$ cat src/rtl/pipeline_hazard_ctrl_pkg.sv
// Shared types for the pipeline hazard controller: FSM state encoding,
// PC source codes and the bundle of pipeline control outputs.
package pipeline_hazard_ctrl_pkg;

  typedef enum logic [1:0] {
    ST_RUN       = 2'd0,
    ST_MD_WAIT   = 2'd1,
    ST_EXC_DRAIN = 2'd2
  } state_e;

  typedef enum logic [1:0] {
    PCSEL_SEQ = 2'b00,
    PCSEL_BR  = 2'b01,
    PCSEL_EXC = 2'b10,
    PCSEL_EPC = 2'b11
  } pc_sel_e;

  typedef struct packed {
    logic    pc_write;
    pc_sel_e pc_sel;
    logic    if_id_stall;
    logic    if_id_flush;
    logic    id_ex_stall;
    logic    id_ex_flush;
    logic    ex_mem_flush;
  } ctrl_t;

  localparam ctrl_t CTRL_IDLE = '{pc_write: 1'b1, pc_sel: PCSEL_SEQ, default: 1'b0};

  function automatic int max_int(input int a, input int b);
    return (a > b) ? a : b;
  endfunction

endpackage

$ cat src/rtl/pipeline_hazard_ctrl_if.sv
// Hazard-condition inputs and pipeline-control outputs of the hazard
// controller; slave is the controller, master is the pipeline datapath.
interface pipeline_hazard_ctrl_if;
  logic [4:0] ID_Rs;
  logic [4:0] ID_Rt;
  logic       ID_UsesRs;
  logic       ID_UsesRt;
  logic       ID_EX_MemRead;
  logic [4:0] ID_EX_Rt;
  logic       EX_BranchTaken;
  logic       EX_MD_Start;
  logic       MEM_Exception;
  logic       MEM_eret;
  logic       PC_Write;
  logic [1:0] PC_Sel;
  logic       IF_ID_Stall;
  logic       IF_ID_Flush;
  logic       ID_EX_Stall;
  logic       ID_EX_Flush;
  logic       EX_MEM_Flush;
  logic       Busy;

  modport master (
    output ID_Rs, ID_Rt, ID_UsesRs, ID_UsesRt, ID_EX_MemRead, ID_EX_Rt,
           EX_BranchTaken, EX_MD_Start, MEM_Exception, MEM_eret,
    input  PC_Write, PC_Sel, IF_ID_Stall, IF_ID_Flush, ID_EX_Stall,
           ID_EX_Flush, EX_MEM_Flush, Busy
  );

  modport slave (
    input  ID_Rs, ID_Rt, ID_UsesRs, ID_UsesRt, ID_EX_MemRead, ID_EX_Rt,
           EX_BranchTaken, EX_MD_Start, MEM_Exception, MEM_eret,
    output PC_Write, PC_Sel, IF_ID_Stall, IF_ID_Flush, ID_EX_Stall,
           ID_EX_Flush, EX_MEM_Flush, Busy
  );
endinterface

$ cat src/rtl/pipeline_hazard_ctrl_load_use.sv
// Combinational load-use detector: the ID instruction reads a register
// that the load currently in EX has not yet written.
module load_use_detect (
  input  logic [4:0] id_rs,
  input  logic [4:0] id_rt,
  input  logic       id_uses_rs,
  input  logic       id_uses_rt,
  input  logic       ex_mem_read,
  input  logic [4:0] ex_rt,
  output logic       lu
);

  // $zero never carries a real dependency, so a load targeting it is harmless.
  assign lu = ex_mem_read && (ex_rt != 5'd0) &&
              ((id_uses_rs && (id_rs == ex_rt)) ||
               (id_uses_rt && (id_rt == ex_rt)));

endmodule

$ cat src/rtl/pipeline_hazard_ctrl.sv
// Central stall/flush sequencer for the 5-stage pipeline: prioritised
// exception > branch > mult/div > load-use, with Mealy control outputs.
module pipeline_hazard_ctrl
  import pipeline_hazard_ctrl_pkg::*;
#(
  parameter int MD_LATENCY = 32,
  parameter int EXC_DRAIN  = 2
) (
  input logic                   clk,
  input logic                   reset,
  pipeline_hazard_ctrl_if.slave hz
);

  localparam int CNT_W = $clog2(max_int(MD_LATENCY, EXC_DRAIN) + 1);
  localparam logic [CNT_W-1:0] MD_LOAD  = CNT_W'(MD_LATENCY - 1);
  localparam logic [CNT_W-1:0] EXC_LOAD = CNT_W'(EXC_DRAIN - 1);

  state_e           state, state_nxt;
  logic [CNT_W-1:0] cnt, cnt_nxt;
  logic             lu;
  logic             redirect;
  ctrl_t            ctrl;

  load_use_detect u_lu (
    .id_rs       (hz.ID_Rs),
    .id_rt       (hz.ID_Rt),
    .id_uses_rs  (hz.ID_UsesRs),
    .id_uses_rt  (hz.ID_UsesRt),
    .ex_mem_read (hz.ID_EX_MemRead),
    .ex_rt       (hz.ID_EX_Rt),
    .lu          (lu)
  );

  assign redirect = hz.MEM_Exception || hz.MEM_eret;

  // NOTE: sequential state uses non-blocking assignments so every flop
  // samples pre-edge values regardless of process evaluation order.
  always_ff @(posedge clk) begin
    if (reset) begin
      state <= ST_RUN;
      cnt   <= '0;
    end else begin
      state <= state_nxt;
      cnt   <= cnt_nxt;
    end
  end

  // NOTE: defaults first in every combinational process so no path leaves
  // a signal unassigned, which would infer a latch.
  always_comb begin
    state_nxt = state;
    cnt_nxt   = cnt;
    unique case (state)
      ST_RUN: begin
        if (redirect) begin
          state_nxt = ST_EXC_DRAIN;
          cnt_nxt   = EXC_LOAD;
        end else if (!hz.EX_BranchTaken && hz.EX_MD_Start) begin
          state_nxt = ST_MD_WAIT;
          cnt_nxt   = MD_LOAD;
        end
      end
      ST_MD_WAIT: begin
        // A redirect aborts the mult/div outright; it is never resumed.
        if (redirect) begin
          state_nxt = ST_EXC_DRAIN;
          cnt_nxt   = EXC_LOAD;
        end else if (cnt == '0) begin
          state_nxt = ST_RUN;
        end else begin
          cnt_nxt = cnt - 1'b1;
        end
      end
      ST_EXC_DRAIN: begin
        if (cnt == '0) state_nxt = ST_RUN;
        else           cnt_nxt   = cnt - 1'b1;
      end
      default: begin
        state_nxt = ST_RUN;
        cnt_nxt   = '0;
      end
    endcase
  end

  always_comb begin
    ctrl = CTRL_IDLE;
    if (reset) begin
      ctrl = '0;
    end else begin
      unique case (state)
        ST_RUN, ST_MD_WAIT: begin
          if (redirect) begin
            ctrl.pc_sel       = hz.MEM_Exception ? PCSEL_EXC : PCSEL_EPC;
            ctrl.if_id_flush  = 1'b1;
            ctrl.id_ex_flush  = 1'b1;
            ctrl.ex_mem_flush = 1'b1;
          end else if (state == ST_MD_WAIT) begin
            ctrl.pc_write     = 1'b0;
            ctrl.if_id_stall  = 1'b1;
            ctrl.id_ex_stall  = 1'b1;
            ctrl.ex_mem_flush = 1'b1;
          end else if (hz.EX_BranchTaken) begin
            ctrl.pc_sel      = PCSEL_BR;
            ctrl.if_id_flush = 1'b1;
            ctrl.id_ex_flush = 1'b1;
          end else if (!hz.EX_MD_Start && lu) begin
            ctrl.pc_write    = 1'b0;
            ctrl.if_id_stall = 1'b1;
            ctrl.id_ex_flush = 1'b1;
          end
        end
        ST_EXC_DRAIN: begin
          ctrl.pc_write     = 1'b0;
          ctrl.if_id_flush  = 1'b1;
          ctrl.id_ex_flush  = 1'b1;
          ctrl.ex_mem_flush = 1'b1;
        end
        default: ctrl = CTRL_IDLE;
      endcase
    end
  end

  assign hz.PC_Write     = ctrl.pc_write;
  assign hz.PC_Sel       = ctrl.pc_sel;
  assign hz.IF_ID_Stall  = ctrl.if_id_stall;
  assign hz.IF_ID_Flush  = ctrl.if_id_flush;
  assign hz.ID_EX_Stall  = ctrl.id_ex_stall;
  assign hz.ID_EX_Flush  = ctrl.id_ex_flush;
  assign hz.EX_MEM_Flush = ctrl.ex_mem_flush;
  assign hz.Busy         = !reset && (state != ST_RUN);

endmodule

$ cat src/flat_wrapper.sv
// flat-port wrapper written by rule: the top's interface ports become plain ports
module pipeline_hazard_ctrl_flat import pipeline_hazard_ctrl_pkg::*;
#(
  parameter int MD_LATENCY = 32,
  parameter int EXC_DRAIN  = 2
)
  (clk, reset, hz_ID_Rs, hz_ID_Rt, hz_ID_UsesRs, hz_ID_UsesRt, hz_ID_EX_MemRead, hz_ID_EX_Rt, hz_EX_BranchTaken, hz_EX_MD_Start, hz_MEM_Exception, hz_MEM_eret, hz_PC_Write, hz_PC_Sel, hz_IF_ID_Stall, hz_IF_ID_Flush, hz_ID_EX_Stall, hz_ID_EX_Flush, hz_EX_MEM_Flush, hz_Busy);
  pipeline_hazard_ctrl_if hz_i ();
  input logic clk;
  input logic reset;
  input wire logic [$bits(hz_i.ID_Rs)-1:0] hz_ID_Rs;
  input wire logic [$bits(hz_i.ID_Rt)-1:0] hz_ID_Rt;
  input wire logic [$bits(hz_i.ID_UsesRs)-1:0] hz_ID_UsesRs;
  input wire logic [$bits(hz_i.ID_UsesRt)-1:0] hz_ID_UsesRt;
  input wire logic [$bits(hz_i.ID_EX_MemRead)-1:0] hz_ID_EX_MemRead;
  input wire logic [$bits(hz_i.ID_EX_Rt)-1:0] hz_ID_EX_Rt;
  input wire logic [$bits(hz_i.EX_BranchTaken)-1:0] hz_EX_BranchTaken;
  input wire logic [$bits(hz_i.EX_MD_Start)-1:0] hz_EX_MD_Start;
  input wire logic [$bits(hz_i.MEM_Exception)-1:0] hz_MEM_Exception;
  input wire logic [$bits(hz_i.MEM_eret)-1:0] hz_MEM_eret;
  output wire logic [$bits(hz_i.PC_Write)-1:0] hz_PC_Write;
  output wire logic [$bits(hz_i.PC_Sel)-1:0] hz_PC_Sel;
  output wire logic [$bits(hz_i.IF_ID_Stall)-1:0] hz_IF_ID_Stall;
  output wire logic [$bits(hz_i.IF_ID_Flush)-1:0] hz_IF_ID_Flush;
  output wire logic [$bits(hz_i.ID_EX_Stall)-1:0] hz_ID_EX_Stall;
  output wire logic [$bits(hz_i.ID_EX_Flush)-1:0] hz_ID_EX_Flush;
  output wire logic [$bits(hz_i.EX_MEM_Flush)-1:0] hz_EX_MEM_Flush;
  output wire logic [$bits(hz_i.Busy)-1:0] hz_Busy;
  assign hz_i.ID_Rs = hz_ID_Rs;
  assign hz_i.ID_Rt = hz_ID_Rt;
  assign hz_i.ID_UsesRs = hz_ID_UsesRs;
  assign hz_i.ID_UsesRt = hz_ID_UsesRt;
  assign hz_i.ID_EX_MemRead = hz_ID_EX_MemRead;
  assign hz_i.ID_EX_Rt = hz_ID_EX_Rt;
  assign hz_i.EX_BranchTaken = hz_EX_BranchTaken;
  assign hz_i.EX_MD_Start = hz_EX_MD_Start;
  assign hz_i.MEM_Exception = hz_MEM_Exception;
  assign hz_i.MEM_eret = hz_MEM_eret;
  assign hz_PC_Write = hz_i.PC_Write;
  assign hz_PC_Sel = hz_i.PC_Sel;
  assign hz_IF_ID_Stall = hz_i.IF_ID_Stall;
  assign hz_IF_ID_Flush = hz_i.IF_ID_Flush;
  assign hz_ID_EX_Stall = hz_i.ID_EX_Stall;
  assign hz_ID_EX_Flush = hz_i.ID_EX_Flush;
  assign hz_EX_MEM_Flush = hz_i.EX_MEM_Flush;
  assign hz_Busy = hz_i.Busy;
  pipeline_hazard_ctrl #(.MD_LATENCY(MD_LATENCY), .EXC_DRAIN(EXC_DRAIN)) u_core (.clk(clk), .reset(reset), .hz(hz_i));
endmodule
$ cat config.mk
export PLATFORM = ihp-sg13g2
export DESIGN_NAME = pipeline_hazard_ctrl_flat
export DESIGN_NICKNAME = d
export VERILOG_FILES = /design/src/rtl/pipeline_hazard_ctrl_pkg.sv /design/src/rtl/pipeline_hazard_ctrl_if.sv /design/src/rtl/pipeline_hazard_ctrl_load_use.sv /design/src/rtl/pipeline_hazard_ctrl.sv /design/src/flat_wrapper.sv
export SDC_FILE = /design/constraint.sdc
export NUM_CORES = 1
export LEC_CHECK = 0
export ABC_AREA = 1
export BUFFER_PORTS_ARGS = -buffer_cell sg13g2_buf_2
export CAP_MARGIN = 25
export CORE_MARGIN = 22
export CORE_UTILIZATION = 30
export DETAILED_ROUTE_END_ITERATION = 10
export PLACE_DENSITY = 0.5
export SETUP_SLACK_MARGIN = 0.3
export SYNTH_ARGS = -nofsm -noshare
export SYNTH_HDL_FRONTEND = slang
export SYNTH_SLANG_ARGS = --single-unit
$ cat constraint.sdc
create_clock -name clk -period 1.2 [get_ports clk]
set_input_delay 0 -clock clk [delete_from_list [all_inputs] [get_ports clk]]
set_output_delay 0 -clock clk [all_outputs]
set_load 0.02 [all_outputs]
==> results of run 1 <==
==> placed cells by master (no fill, tap or decap), types with 2 or more instances in the layout <==
cell	n
buf_2	36
nand2_1	22
inv_1	17
buf_1	11
xnor2_1	10
a21oi_1	10
o21ai_1	8
tiehi	8
nor2_1	7
nor2_2	6
nand2_2	6
nand2b_1	5
a21oi_2	5
dfrbpq_2	4
dfrbpq_1	4
inv_2	3
inv_4	2
nor4_1	2
nand3_1	2
nor2b_1	2
nor3_1	2
==> registers in the layout, indices dropped and copies added, names as in the netlist <==
signal,count
u_core.cnt,6
u_core.state,2
==> metrics by stage <==
stage / util, % / worst slack (ns)
4_1_cts: 42.35 / 0.3013
6_report: 44.71 / 0.2629
3_5_place_dp: 39.75 / 0.2040
2_1_floorplan: - / 0.3421
5_1_grt: 44.71 / 0.1787
3_3_place_gp: 39.75 / 0.1737
==> area by class of cell <==
cell class                 count  area (sq um)
tie                            8         58.06
multi-input combinational     91         892.7
sequential                     8         399.2
fill                         294          2388
inverter                      22         136.1
timing repair buffer          46         417.3
clock buffer                   3         27.22
==> power by group through the flow <==
stage	clock network [uW]	registers, uW	logic (uW)
after global routing	128	401	278
after floorplan	0	401	135
after global placement	0	403	204
final	110	400	252
after detailed placement	0	403	203
after CTS	111	399	226
==> timing repair <==
item,in CTS,in global routing
setup endpoints to repair,11,13
pin swaps,5,9
setup buffers,9,4
gates resized for setup,7,16
gates cloned,0,0
==> cell families (layout without fill, tap and decap cells) <==
kind of cell | Yosys count | in the layout
simple gates | 58 | 58
other cells | 1 | 8
compound gates | 23 | 23
buf+inv | 23 | 71
flops | 8 | 8
xor+xnor | 10 | 10
==> layer usage <==
layer | wire length (um) | share of wire [%] | GRT usage (%) | vias up
Metal1 | - | - | - | 492
Metal2 | 1914 | 57 | 9.790 | 375
Metal5 | 0 | 0 | 0 | -
Metal4 | 44 | 1.3 | 0 | 0
Metal3 | 1401 | 42 | 5.812 | 5
==> worst paths after layout <==
kind,cells past startpoint,startpoint,endpoint,slack (ns)
max reg2reg,7,u_core.cnt[0],u_core.state[0],0.26
min reg2reg,2,u_core.cnt[5],u_core.cnt[5],0.29
min,4,reset,u_core.cnt[2],0.15
max,7,u_core.cnt[0],u_core.state[0],0.26
==> tightest hold or removal path, cell delays in order <==
cell	delay [ns]
buf_2	0.07
inv_1	0.12
o21ai_1	0.06
a21oi_1	0.03
==> metrics.md, run 1 <==
| Metric | Value |
|---|---|
| Crit path max fanout | 3 |
| Synth area leaders | dfrbpq_1 28%, nand2_1 14%, xnor2_1 11% |
| Maxcap violations | 0 |
| GPL Wtd Cong | 0.4876 |
| Slew headroom | 93.61% |
| Simple-Gate Fraction of Synth Area | 35.09% |
| Worst EP required | 1.23 ns |
| CTS Sinks | 8 |
| Hold Slack | 0.1507 ns |
| DR DRC count | 0 |
| H-tree Lvls | 1 |
| Psw | 205.6 uW |
| Power Total | 762.1 uW |
| P_leak | 0.1549 uW |
| CTS tree | built |
| Synth top area share | 28.50% |
| Ports | 33 |
| Sequential Power Share | 52.5% |
| CTS max path bufs | 2 |
| Hpwl dp | 2716 um |
| Dpl cell area | 1716 sq um |
| DR pass1 iterations | 4 |
| Vias post-DR | 872 |
| Largest family of logic cells by synthesized area | simple AND/OR/NAND/NOR gates |
| Crit path launch type | flip-flop |
| Core Area | approximately 4300 sq um |
| Layout Cells excl Fill | 178 |
| Unrepaired setup endpoints after global routing | yes |
| Cts bufs inserted | 3 |
| Clk pwr share | approximately 14% |
| WL/cell | 18.88 um |
| Placed instance count | around 160 |
| Kind of end point of the critical path | flip-flop |
| VDD IR-drop max | around 0.0061 V |
| Synth area leader | dfrbpq_1 |
| Final instance area | around 1900 sq um |
| Post-synthesis compound-gate area fraction | between 10% and 20% |
| Yosys reg bits | 8 |
| Int Power | between 500 and 600 uW |
| Die width | 111.7 um |
| Reg clk slew, reported paths | ~0.06 ns |
| # setup viols final | 0 |
| Initial antenna violation count | 0 |
| Crit path cell chain | nor2_2, nand2_2, nor2_2, nand3_1, buf_1, o21ai_1, nor3_1 |
| Port Buf Inserts | 32 |
| Cells after synthesis | ~120 |
| Net Sw Frac | 26.98% |
| XOR/XNOR Fraction of Synth Area | roughly a tenth |
| Share of cells above drive strength 1 | 37.08% |
| Worst skew pair latency | roughly 0.16 ns |
| Worst path arrival time | 0.97 ns |
| Tmin final | 0.9371 ns |
| Final worst-path cycle share | 78.09% |
| Root Buffer | buf_2 |
| Clock Skew | approximately 0.011 ns |
| Most common cell in the synthesized netlist | nand2_1 |
| Top FF cell, synth | dfrbpq_1 |
| Peak Freq | 1067 MHz |
| Die Span Y | 111.7 um |
| Worst path max stage delay | 0.20 ns |
| Initial drt markers | 29 |
| Buf/Inv on CP | 1 |
| Slew Viols, Final | 0 |
| Final Hold Fails | 0 |
| Critical path type | reg -> reg |
| Largest net degree at the start of global routing | 9 |
| N_diodes | 0 |
| Nets@finish | 204 |
| Mapped Avg Cell Area | 11.18 sq um |
| Die ar. | 12480 sq um |
| # rows | 17 |
| Crit-path most repeated cell | nor2_2 |
| First-pass GRT wire length | 5162 um |
| Combinational Power Share | 33.1% |
| Gr usage total | 3.772% |
| CTS Hold Bufs | 0 |
| Synthesis Warnings | 1 |
| CP top delay family | simple AND/OR/NAND/NOR gates |
| Worst slew pin tran | 0.1602 ns |
| Number of global-route vias before repair | 894 |
| GR Overflow Total | 0 |
| Final wirelength | 3361 um |
| Hold WC Path Type | in -> reg |
| ANT nets after route | 0 |
| Slowest CP cell | dfrbpq_2 |
| Outcome | completed |
| Max-fanout violation count | 0 |
| Initial Utilization | 31.85% |
| Distinct cell type count after synthesis | 22 |
| Share of synthesized area spent on multiplexers | 0% |
| Mapped Area | roughly 1400 sq um |
| TNS Setup | 0 ns |
| Sequential-to-total area share from yosys stat | ~28% |
| Via density | 4.899 |
| Number of tapcells | 0 |
| Top cells by count, synth | 26 x nand2_1, 20 x inv_1, 14 x a21oi_1 |
| Layout area overhead | 40.37% |
| PwrDens | about 390 nW/um^2 |
Power figures use the tool's default switching activity.
==> run 2, diff against run 1 <==
==> constraint.sdc (replaced) <==
create_clock -name clk -period 0.95 [get_ports clk]
set_input_delay 0 -clock clk [delete_from_list [all_inputs] [get_ports clk]]
set_output_delay 0 -clock clk [all_outputs]
set_load 0.02 [all_outputs]
==> run 2 against run 1 <==
Against the previous run: core utilization up 3.6 points; total power increased by 33%; sequential power grew 26%; register-to-register slack worse by 0.19 ns; worst setup slack got worse by 0.20 ns; combinational power increased by 41%; via count increased by 4.0%; critical path depth fell by 1; hold slack worse by 0.11 ns; design area rose by 8.1%; clock skew is 0.011 ns lower; global-route usage is 0.19 points higher; largest cell class unchanged.
==> metrics.md, run 2 (synthesis gave the netlist of run 1 again) <==
| Metric | Value |
|---|---|
| Outcome | completed |
| CTS Hold Bufs | 0 (unchanged) |
| WL/cell | 18.55 um (-1.8%) |
| Worst skew pair latency | 0.15 ns (about the same) |
| Max-fanout violation count | 0 (unchanged) |
| Die width | 111.7 um (unchanged) |
| Die ar. | 12480 sq um (unchanged) |
| PwrDens | 485.9 nW/um^2 (+23%) |
| Routing usage on Metal2 | 11.07% (+1.3 points) |
| Die Span Y | 111.7 um (unchanged) |
| Hpwl dp | 2769 um (+2.0%) |
| Tmin final | 0.8906 ns |
| Clock Skew | 0.00008629 ns (-0.01079 ns) |
| Crit path launch type | flip-flop |
| Core Area | 4318 sq um (unchanged) |
| Initial antenna violation count | 0 (unchanged) |
| GR Util Metal4 | 0% (unchanged) |
| H-tree Lvls | 1 (unchanged) |
| Number of global-route vias before repair | 895 (+0.11%) |
| VDD IR-drop max | 0.003417 V (-44%) |
| Port Buf Inserts | 32 (unchanged) |
| Root Buffer | buf_2 |
| P_leak | 0.1489 uW (-3.9%) |
| Hold WC Path Type | in -> reg |
| Nets@finish | 213 (+4.4%) |
| Most used routing layer | Metal2 |
| Ports | 33 (unchanged) |
| Hold Slack | 0.04262 ns (-0.1081 ns) |
| First-pass GRT wire length | 5378 um (+4.2%) |
| Final worst-path cycle share | 93.74% |
| Worst EP required | 0.95 ns (-0.28 ns) |
| CTS Sinks | 8 (unchanged) |
| # rows | 17 (unchanged) |
| Number of tapcells | 0 (unchanged) |
| Reg clk slew, reported paths | 0.05 ns (about the same) |
| Largest registers | u_core.cnt (6), u_core.state (2) |
| DR DRC count | 0 (unchanged) |
| Worst slew pin tran | 0.1521 ns (-0.008098 ns) |
| Initial Utilization | 31.85% (unchanged) |
| Maxcap violations | 0 (unchanged) |
| Layout area overhead | 51.72% |
| Unrepaired setup endpoints after global routing | yes |
| Share of cells above drive strength 1 | 40.43% (+3.3 points) |
| Max reg flops | 6 (unchanged) |
| Layout Cells excl Fill | 188 (+5.6%) |
| Peak Freq | ~1100 MHz |
| Slew Viols, Final | 0 (unchanged) |
| Worst path arrival time | 0.89 ns (-0.08 ns) |
| Cts bufs inserted | 3 (unchanged) |
| Metal3 Use GR | 5.522% (-0.29 points) |
| Crit path max fanout | 4 (+1) |
| Commonest non-fill, non-tap cells in the layout | 36 x buf_2, 21 x nand2_1, 18 x buf_1 |
| # setup viols final | 0 (unchanged) |
| Final Hold Fails | 0 (unchanged) |
| Via density | 4.824 (-1.5%) |
| Critical path type | reg -> out |
| Initial drt markers | 57 (+97%) |
| Commonest non-fill, non-tap cell in the layout | buf_2 |
| ANT nets after route | 0 (unchanged) |
| Kind of end point of the critical path | output pin |
| Gr usage total | 3.964% (+0.19 points) |
| Worst reg2reg path depth | 8 (+1) |
| TNS Setup | 0 ns (unchanged) |
| CTS tree | built |
| GR Overflow Total | 0 (unchanged) |
| Final wirelength | 3487 um (+3.7%) |
| CTS max path bufs | 2 (unchanged) |
| Largest net degree at the start of global routing | 9 (unchanged) |
| Vias post-DR | 907 (+4.0%) |
| N_diodes | 0 (unchanged) |
| GPL Wtd Cong | 0.4965 (+1.8%) |
| Placed instance count | 164 (+1.2%) |
| Slew headroom | 93.93% (+0.32 points) |
| DR pass1 iterations | 4 (unchanged) |
| Hold path cells | 2 (-2) |
| Biggest register | u_core.cnt |
-- run 2: changes by cell type in the layout (fill, tap and decap cells not counted), sizes merged --
cell | previous run | this run
buf | 49 | 59
-- run 2: per-stage QoR --
stage          utilization, %  setup slack (ns)  total power, uW  cell area [sq um]
6_report                48.32           0.05944             1014               2087
3_3_place_gp            40.63           0.04549            772.9               1755
3_5_place_dp            40.63          0.002215            774.3               1755
2_1_floorplan               -            0.1015            683.4               1450
5_1_grt                 48.32          -0.02202             1071               2087
4_1_cts                 46.60           0.04004            991.6               2012
-- run 2: worst paths after layout --
path,start,end,slack (ns)
hold reg to reg,u_core.cnt[5],u_core.cnt[5],0.30
setup / recovery,u_core.state[1],hz_ID_EX_Flush,0.06
setup reg to reg,u_core.state[1],u_core.cnt[5],0.07
hold / removal,reset,u_core.cnt[0],0.04
-- run 2: worst max-delay path: stages (launching register included) --
cell and delay, ns:
dfrbpq_2 0.20, buf_1 0.08, nor2_2 0.08, a21oi_2 0.05, nand2b_1 0.09, o21ai_1 0.10
buf_2 0.12
-- run 2: area by class of cell --
class,instances,area (sq um)
tie,8,58.06
inverter,22,139.7
timing repair buffer,55,540.7
multi-input combinational,91,914.5
clock buffer,4,34.47
sequential,8,399.2
fill,286,2232
-- run 2: repair_timing --
item / in CTS / in global routing
setup buffers: 16 / 4
resized for setup: 19 / 9
setup endpoints to repair: 17 / 17
gates cloned: 0 / 0
pin swaps: 10 / 10
-- run 2: power by group --
| group | internal, uW | switching (uW) |
|---|---|---|
| clock | 74.4 | 81.1 |
| combinational | 176 | 180 |
| sequential | 490 | 13.0 |
| total | 740 | 274 |
-- run 2: per-layer routing --
metal	routed length (um)	vias up	share of wire (%)
Metal5	0	-	0
Metal4	29	0	0.83
Metal3	1354	8	39
Metal2	2103	387	60
Metal1	-	512	-
==> run 3, diff against run 2 <==
==> constraint.sdc (replaced) <==
create_clock -name clk -period 1.05 [get_ports clk]
set_input_delay 0 -clock clk [delete_from_list [all_inputs] [get_ports clk]]
set_output_delay 0 -clock clk [all_outputs]
set_load 0.02 [all_outputs]
==> run 3 against run 2 <==
Against the previous run: first-iteration DRC count decreased by 1.8%; core utilization increased by 1.3 points; worst setup slack improved by 0.031 ns; combinational power about the same; cell count increased by 3.7%; design area increased by 2.7%; global-route usage increased by 0.18 points; flip-flop and latch count unchanged; critical path type is now reg -> reg; clock skew increased by 0.0090 ns; die area unchanged; hold slack improved by 0.10 ns.
==> metrics.md, run 3 (synthesis gave the netlist of run 1 again) <==
| Metric | Value |
|---|---|
| Crit path launch type | flip-flop |
| Layout area overhead | 55.81% |
| Worst skew pair latency | 0.16 ns (about the same) |
| Kind of end point of the critical path | flip-flop |
| N_diodes | 0 (unchanged) |
| WL/cell | 19.44 um (+4.8%) |
| Die ar. | 12480 sq um (unchanged) |
| Register area | 399.2 sq um (unchanged) |
| Number of global-route vias before repair | 944 (+5.5%) |
| Layout fillers | 290 (+1.4%) |
| Reg clk slew, reported paths | 0.06 ns (about the same) |
| Layout Cells excl Fill | 195 (+3.7%) |
| Root Buffer | buf_2 |
| Beginning of the critical path | u_core.cnt[1] |
| Slew headroom | 91.78% (-2.1 points) |
| # setup viols final | 0 (unchanged) |
| Die Span Y | 111.7 um (unchanged) |
| CTS Sinks | 8 (unchanged) |
| Nets@finish | 220 (+3.3%) |
| Final Hold Fails | 0 (unchanged) |
| Multi-input logic area | 948.9 sq um (+3.8%) |
| Via density | 4.723 (-2.1%) |
| Initial drt markers | 56 (-1.8%) |
| Slowest CP cell | dfrbpq_2 |
| Unrepaired setup endpoints after global routing | yes |
| Max reg flops | 6 (unchanged) |
| Worst path arrival time | 0.99 ns (+0.10 ns) |
| Commonest non-fill, non-tap cells in the layout | 36 x buf_2, 26 x buf_1, 17 x nand2_1 |
| Worst EP required | 1.08 ns (+0.13 ns) |
| TNS Setup | 0 ns (unchanged) |
| Final wirelength | 3790 um (+8.7%) |
| VDD IR-drop max | 0.01322 V (+290%) |
| Biggest register | u_core.cnt |
| P_leak | 0.1440 uW (-3.3%) |
| Hold path endpoint | u_core.cnt[2] |
| GPL Wtd Cong | 0.5026 (+1.2%) |
| Ports | 33 (unchanged) |
| Hold WC Path Type | in -> reg |
| Net Sw Frac | 28.18% (+1.2 points) |
| DR pass1 iterations | 4 (unchanged) |
| Sequential Power Share | 48.2% (-1.4 points) |
| Placed instance count | 163 (-0.61%) |
| Outcome | completed |
| Largest registers | u_core.cnt (6), u_core.state (2) |
| Initial antenna violation count | 0 (unchanged) |
| H-tree Lvls | 1 (unchanged) |
| Crit-path most repeated cell | nor2_2 |
| RR Startpoint | u_core.cnt[1] |
| Core Area | 4318 sq um (unchanged) |
| ANT nets after route | 0 (unchanged) |
| Hold path cells | 4 (+2) |
| Initial Utilization | 31.85% (unchanged) |
| Clock Skew | 0.009091 ns (+0.009005 ns) |
| RR Endpoint | u_core.state[0] |
| GR Overflow Total | 0 (unchanged) |
| Combinational Power Share | 37.5% (+2.4 points) |
| Cts bufs inserted | 3 (unchanged) |
| CTS tree | built |
| Tmin final | approximately 0.96 ns |
| PwrDens | 442.1 nW/um^2 (-9.0%) |
| Crit path cell chain | nor2_2, nand2_2, nor2_2, nand3_1, buf_2, o21ai_1, nor3_1 |
| Peak Freq | ~1000 MHz |
| Maxcap violations | 0 (unchanged) |
| Largest net degree at the start of global routing | 9 (unchanged) |
| Max-fanout violation count | 0 (unchanged) |
| Port Buf Inserts | 32 (unchanged) |
| Metal3 wire length | 1546 um (+14%) |
| Worst slew pin tran | 0.2060 ns (+0.05388 ns) |
| Vias post-DR | 921 (+1.5%) |
| Commonest non-fill, non-tap cell in the layout | buf_2 |
| Worst Min Path Start | reset |
| Final worst-path cycle share | 91.40% |
| DR DRC count | 0 (unchanged) |
| Psw | 267.0 uW (-2.5%) |
| # rows | 17 (unchanged) |
| Share of cells above drive strength 1 | 41.54% (+1.1 points) |
| Slew Viols, Final | 0 (unchanged) |
| Gr usage total | 4.148% (+0.18 points) |
| Metal4 wire len | 34 um (+17%) |
| Reg2Reg Setup Slack | 0.09 ns (+0.02 ns) |
| Int Power | 680.3 uW (-8.1%) |
| Crit path max fanout | 3 (-1) |
| Worst path max stage delay | 0.20 ns (about the same) |
| Critical path type | reg -> reg |
| Number of tapcells | 0 (unchanged) |
| Hpwl dp | 2724 um (-1.6%) |
| Worst reg2reg path depth | 7 (-1) |
| Clk pwr share | 14.3% (-1.0 points) |
| Metal2 wire length | 2209 um (+5.0%) |
| CTS max path bufs | 2 (unchanged) |
| Die width | 111.7 um (unchanged) |
| First-pass GRT wire length | 5724 um (+6.4%) |
[run 3: layout make-up]
class	count	share of cell area (%)
clock buffers	4	1.609
inverters	22	6.689
multi-input cells	91	44.28
flip-flops and latches	8	18.63
tie cells	8	2.710
repair buffers	62	26.08
[run 3: routing by layer]
metal   GRT usage (%)  share of wire [%]  vias up
Metal5              0                  0        -
Metal1              -                  -      524
Metal3          6.016                 41       10
Metal4              0               0.90        0
Metal2          11.27                 58      387
[run 3: worst max path at each step]
stage,to,cells after the start
global route,u_core.state[0],7
detailed placement,u_core.cnt[2],7
finish,u_core.state[0],7
global placement,u_core.cnt[3],7
CTS,u_core.state[0],7
floorplan,u_core.cnt[3],7
[run 3: power groups by stage]
stage          Combinational, uW  Sequential (uW)  Clock [uW]
6_report                     355              456         136
5_1_grt                      388              457         155
4_1_cts                      279              455         141
3_5_place_dp                 234              465           0
3_3_place_gp                 234              464           0
2_1_floorplan                156              461           0
[run 3: per-stage QoR]
step / power [uW] / hold WS, ns / utilization [%] / setup slack, ns / instance area, sq um
detailed placement: 698.9 / 0.1453 / 40.25 / 0.08548 / 1738
CTS: 874.4 / 0.1178 / 45.17 / 0.1468 / 1950
global placement: 698.0 / 0.1541 / 40.25 / 0.1388 / 1738
finish: 947.4 / 0.1474 / 49.62 / 0.09025 / 2143
floorplan: 617.2 / 0.06448 / - / 0.2016 / 1441
global route: 1001 / 0.1512 / 49.62 / 0.003082 / 2143
[run 3: timing repair]
action,in CTS,in global routing
hold buffers,1,0
endpoints found under the hold margin,2,0
pin swaps,8,15
resized for setup,12,24
setup buffers,16,11
setup endpoints to repair,15,16
[run 3: worst max-delay path, delay by kind of cell, from the launching register on]
family | cells | cell delay (ns)
flip-flops | 1 | 0.20
AND/OR/NAND/NOR | 5 | 0.39
buffers and inverters | 1 | 0.12
AO/OA/AOI/OAI | 1 | 0.12
